[config.mk]
export PLATFORM = ihp-sg13g2
export DESIGN_NAME = orientation_histogram
export DESIGN_NICKNAME = d
export VERILOG_FILES = /design/src/rtl/orientation_histogram.sv
export SDC_FILE = /design/constraint.sdc
export NUM_CORES = 2
export LEC_CHECK = 0
export BUFFER_PORTS_ARGS = -buffer_cell sg13g2_buf_4
export CORE_MARGIN = 20
export CORE_UTILIZATION = 49
export CTS_CLUSTER_DIAMETER = 40
export DETAILED_ROUTE_END_ITERATION = 16
export PLACE_DENSITY = 0.73
export SLEW_MARGIN = 15
export SYNTH_ARGS = -nofsm -noshare
export SYNTH_HDL_FRONTEND = slang
export SYNTH_SLANG_ARGS = --single-unit
[constraint.sdc]
create_clock -name iclk -period 38 [get_ports iclk]
set_clock_uncertainty 0.1 [all_clocks]
set_input_delay 1.9 -clock iclk [delete_from_list [all_inputs] [get_ports iclk]]
set_output_delay 1.9 -clock iclk [all_outputs]
set_load 0.05 [all_outputs]
[src/rtl/orientation_histogram.sv]
// Orientation histogram for one keypoint window: bins CORDIC magnitude/angle pairs
// into 36 ten-degree bins, then scans for the dominant bin and its peak weight.
module orientation_histogram #(
  parameter int BitSize = 16,
  parameter int AccW    = 24
) (
  input  logic                      iclk,
  input  logic                      ireset,
  input  logic                      ivalid,
  input  logic                      ilast,
  input  logic signed [BitSize:0]   imag,
  input  logic signed [BitSize:0]   iangle,
  output logic                      iready,
  output logic                      ovalid,
  output logic [5:0]                obin,
  output logic [AccW-1:0]           opeak
);

  localparam int NumBins = 36;
  localparam int BinSpan = 640;

  typedef enum logic [1:0] {ACCUM, DRAIN, SCAN, DONE} state_t;

  state_t              state, state_nxt;
  logic                accept;
  logic [5:0]          angle_bin;
  logic [BitSize-1:0]  mag_clamp;

  logic                s1_valid;
  logic [5:0]          s1_bin;
  logic [BitSize-1:0]  s1_mag;

  logic [AccW-1:0]     hist [NumBins];
  logic [AccW:0]       acc_sum;
  logic [AccW-1:0]     acc_sat;

  logic [5:0]          scan_idx;
  logic [5:0]          max_bin, max_bin_nxt;
  logic [AccW-1:0]     max_peak, max_peak_nxt;

  assign accept = ivalid & iready;

  // NOTE: every always_comb output gets a default first, so no path leaves it unassigned and no latch is inferred.
  always_comb begin
    state_nxt = state;
    iready    = 1'b0;
    ovalid    = 1'b0;
    case (state)
      ACCUM: begin
        iready = 1'b1;
        if (ivalid && ilast) state_nxt = DRAIN;
      end
      DRAIN: state_nxt = SCAN;
      SCAN:  if (scan_idx == 6'(NumBins - 1)) state_nxt = DONE;
      DONE: begin
        ovalid    = 1'b1;
        state_nxt = ACCUM;
      end
      default: state_nxt = ACCUM;
    endcase
  end

  // Comparator ladder: bin = number of 640-wide boundaries at or below the angle,
  // which equals floor(angle/640) and clamps both out-of-range sides for free.
  always_comb begin
    angle_bin = '0;
    for (int k = 1; k < NumBins; k++) begin
      if (int'(iangle) >= BinSpan * k) angle_bin = 6'(k);
    end
  end

  assign mag_clamp = imag[BitSize] ? '0 : imag[BitSize-1:0];

  assign acc_sum = {1'b0, hist[s1_bin]} + (AccW + 1)'(s1_mag);
  assign acc_sat = acc_sum[AccW] ? '1 : acc_sum[AccW-1:0];

  // Strictly greater keeps the lowest index on ties.
  always_comb begin
    max_bin_nxt  = max_bin;
    max_peak_nxt = max_peak;
    if (hist[scan_idx] > max_peak) begin
      max_bin_nxt  = scan_idx;
      max_peak_nxt = hist[scan_idx];
    end
  end

  // NOTE: sequential state uses non-blocking assignments so every register samples pre-edge values.
  always_ff @(posedge iclk or posedge ireset) begin
    if (ireset) begin
      state    <= ACCUM;
      s1_valid <= 1'b0;
      s1_bin   <= '0;
      s1_mag   <= '0;
    end else begin
      state    <= state_nxt;
      s1_valid <= accept;
      if (accept) begin
        s1_bin <= angle_bin;
        s1_mag <= mag_clamp;
      end
    end
  end

  // NOTE: the bins are reset explicitly because an aborted window must never leak into the next result.
  always_ff @(posedge iclk or posedge ireset) begin
    if (ireset) begin
      for (int i = 0; i < NumBins; i++) hist[i] <= '0;
    end else if (state == DONE) begin
      for (int i = 0; i < NumBins; i++) hist[i] <= '0;
    end else if (s1_valid) begin
      hist[s1_bin] <= acc_sat;
    end
  end

  // Results are captured on the final scan edge so they are stable throughout DONE.
  always_ff @(posedge iclk or posedge ireset) begin
    if (ireset) begin
      scan_idx <= '0;
      max_bin  <= '0;
      max_peak <= '0;
      obin     <= '0;
      opeak    <= '0;
    end else if (state == SCAN) begin
      max_bin  <= max_bin_nxt;
      max_peak <= max_peak_nxt;
      scan_idx <= scan_idx + 6'd1;
      if (scan_idx == 6'(NumBins - 1)) begin
        obin  <= max_bin_nxt;
        opeak <= max_peak_nxt;
      end
    end else if (state == DONE) begin
      scan_idx <= '0;
      max_bin  <= '0;
      max_peak <= '0;
    end
  end

endmodule

==> reports/metrics.yaml <==
drt:
  dr.pass1.iters: 5
  post_drt_wl_per_cell_um: 46.90
  metal4_length_mm: 36.90
  routed_via_density: 8.241
  vias: 52890
  metal2_length_mm: 125.3
  wl_mm: 301.0
  drt-initial-drc-count: 5538
  wl_metal3_mm: 134.9
  ant_nets: 0
  drc: 0
worst_setup_path:
  cp_num_buf_inv: 13
  critical_path.slowest_cell: "nand3_1"
  required_ns: 38.19
  critPathMaxStageDelay_ns: 0.56
  crit_fanout: 8
  cp_common_cell: "buf_1"
  regToRegStartpoint: "s1_bin[0]"
  start_kind: "register"
  crit_family: "buffers and inverters"
  crit_path_end_kind: "register"
  cp.arrival_ns: 6.83
  criticalPathCategory: "register to register"
  crit_start: "s1_bin[0]"
synthesis:
  syn_area_sq_um: 106400
  synth_xor_xnor_area_share: 0.005046
  synth_comb_area_leader: "compound AO/OA/AOI/OAI gates"
  yosysWarnings: 1
  ys_top_cells_by_area: "dfrbpq_1 (44%), mux4_1 (12%), o21ai_1 (7.7%), nand2_1 (7.0%), mux2_1 (3.7%)"
  syn_nets: 5857
  ys.flop_type: "dfrbpq_1"
  ys_seq_area_frac: 0.4396
  synth_compound_area_frac: 0.1543
  ys_seq_elements: 955
  yosys.area.top_type_share: 0.4396
  synthCells: 5819
  synth_cell_types: 42
  syn_area_per_cell_sq_um: 18.29
  yosys.area_share.simple: 0.1441
  muxShareOfSynthArea: 0.1519
  synth_top_area_cell: "dfrbpq_1"
power:
  finalPower_mw: 4.946
  leakage_nw: 7031
  ir_drop_mv: 2.143
  p_per_area_nw_per_um2: 42.62
cells_and_area:
  fin_cells: 6418
  syn2layout_area_growth_pct: 9.020
  drive_gt1_frac: 0.06980
  final_common_cell: "nand2_1"
  diodes: 0
  final_cell_mix: "nand2_1 (1023), dfrbpq_1 (955), o21ai_1 (906)"
  layout.nets: 6305
  fillCellCount: 11110
floorplan:
  design.core.area_sq_um: 214700
  start_util: 0.4957
  fp.dieH_um: 506.1
  fp-row-count: 122
  io_pins: 70
  taps: 0
  die_area_sq_um: 256100
  die_x_um: 506.1
clock_tree:
  clk_latency_ns: 0.43
  cts_hold_buf: 0
  cts-buffers-inserted: 234
  cts-root-buf: "buf_16"
  cts_sinks: 955
  htreeDepth: 5
  cts.path.max_buffers: 4
  path_clk_slew_ns: 0.02
  cts_tree: "built"
  cts_resized: 0
  postCtsSetupBuffers: 0
global_routing:
  grt_max_degree: 17
  grt_pass1_wl_mm: 427.1
  grt_pass1_vias: 49690
  antenna_found_initial: 0
  gr-total-overflow: 0
  grt_util_all_layers: 0.1458
hold_path:
  holdCritStartpoint: "obin[4]"
  hp-class: "register to register"
outcome:
  violations: "fanout limit"
  status: "complete, but fails checks"
timing:
  period_share: 0.1747
  slew_headroom: 0.6549
  rsz0062_at_grt: "false"
  setup_tns_ns: 0
  finalWorstPathRequiredPeriod_ns: 6.637
  final_max_slew_viol_count: 0
  drv_fanout: 1
  fmax_ghz: 0.1507
  finalSetupViolCount: 0
  tightest_slew_ns: 0.8653
  finalHoldViolCount: 0
flow_run:
  drv_cap: 0
placement:
  place_congestion: 0.5859
  dp_cells: 6031
  port-buffer-count: 62
  dp_hpwl_mm: 226.4
-- final cells by class --
cell class,count,area [sq um],share of cell area
clock buffers,286,12210,0.1052
clock inverters,101,742.1,0.006395
inverters,66,370.1,0.003190
multi-input cells,4044,48480,0.4177
flip-flops and latches,955,46780,0.4032
repair buffers,966,7461,0.06429
-- logic make-up (layout without fill, tap and decap cells) --
group           after synthesis  after routing
simple gates               1833           1833
mux                         537            537
compound gates             1637           1637
flops                       955            955
xor+xnor                     37             37
buf+inv                     820           1419
-- synth_stat cells, types with 57 or more instances --
library cell	n
buf_8	162
a21o_1	155
nand2_1	1023
buf_1	389
a21oi_1	227
mux4_1	322
nand3_1	71
buf_2	59
nand2b_1	57
and2_1	104
a22oi_1	242
dfrbpq_1	955
nand4_1	163
inv_1	62
buf_4	94
a221oi_1	103
nor2_1	172
o21ai_1	906
mux2_1	215
-- state kept, by name, indices dropped and copies added, names as in the netlist --
signal    count
hist        864
s1_mag       16
max_peak     24
obin          6
s1_bin        6
max_bin       6
s1_valid      1
state         2
scan_idx      6
opeak        24
-- per-layer routing --
layer / track usage / up-vias / part of all wire
Metal5: 0.004272 / - / 0.013
Metal4: 0.02561 / 287 / 0.12
Metal3: 0.2359 / 3982 / 0.45
Metal2: 0.3278 / 25530 / 0.42
Metal1: - / 23090 / -
-- report_power, final --
| group | internal, mW | switching, mW |
|---|---|---|
| Sequential | 1.64 | 0.115 |
| Clock | 1.04 | 0.422 |
| Combinational | 0.673 | 1.05 |
-- worst paths after layout --
kind                            slack, ns  cells after the start         to
max in group asynchronous           33.61                     11  hist[109]
worst min-delay path                 0.19                      2    obin[4]
worst max-delay path                31.36                     25  hist[122]
worst min register to register       0.19                      2    obin[4]
min in group asynchronous            1.82                      2  s1_mag[9]
worst max register to register      31.36                     25  hist[122]
-- stage by stage --
step                      hold WS, ns  utilization  setup slack [ns]  instance area, sq um
after floorplan                0.1699            -             19.80                106400
after global placement         0.1800       0.4801             31.58                103100
after detailed placement       0.1785       0.4801             31.55                103100
after CTS                      0.1861       0.5405             31.52                116000
after global routing           0.2026       0.5405             31.29                116000
final                          0.1851       0.5405             31.36                116000
-- worst min-delay path: cells and delay by family, from the launching register on --
kind	cells	cell delay (ns)
AO/OA/AOI/OAI	1	0.04
flip-flops	1	0.17
AND/OR/NAND/NOR	1	0.04
(Power assumes the default switching activity.)
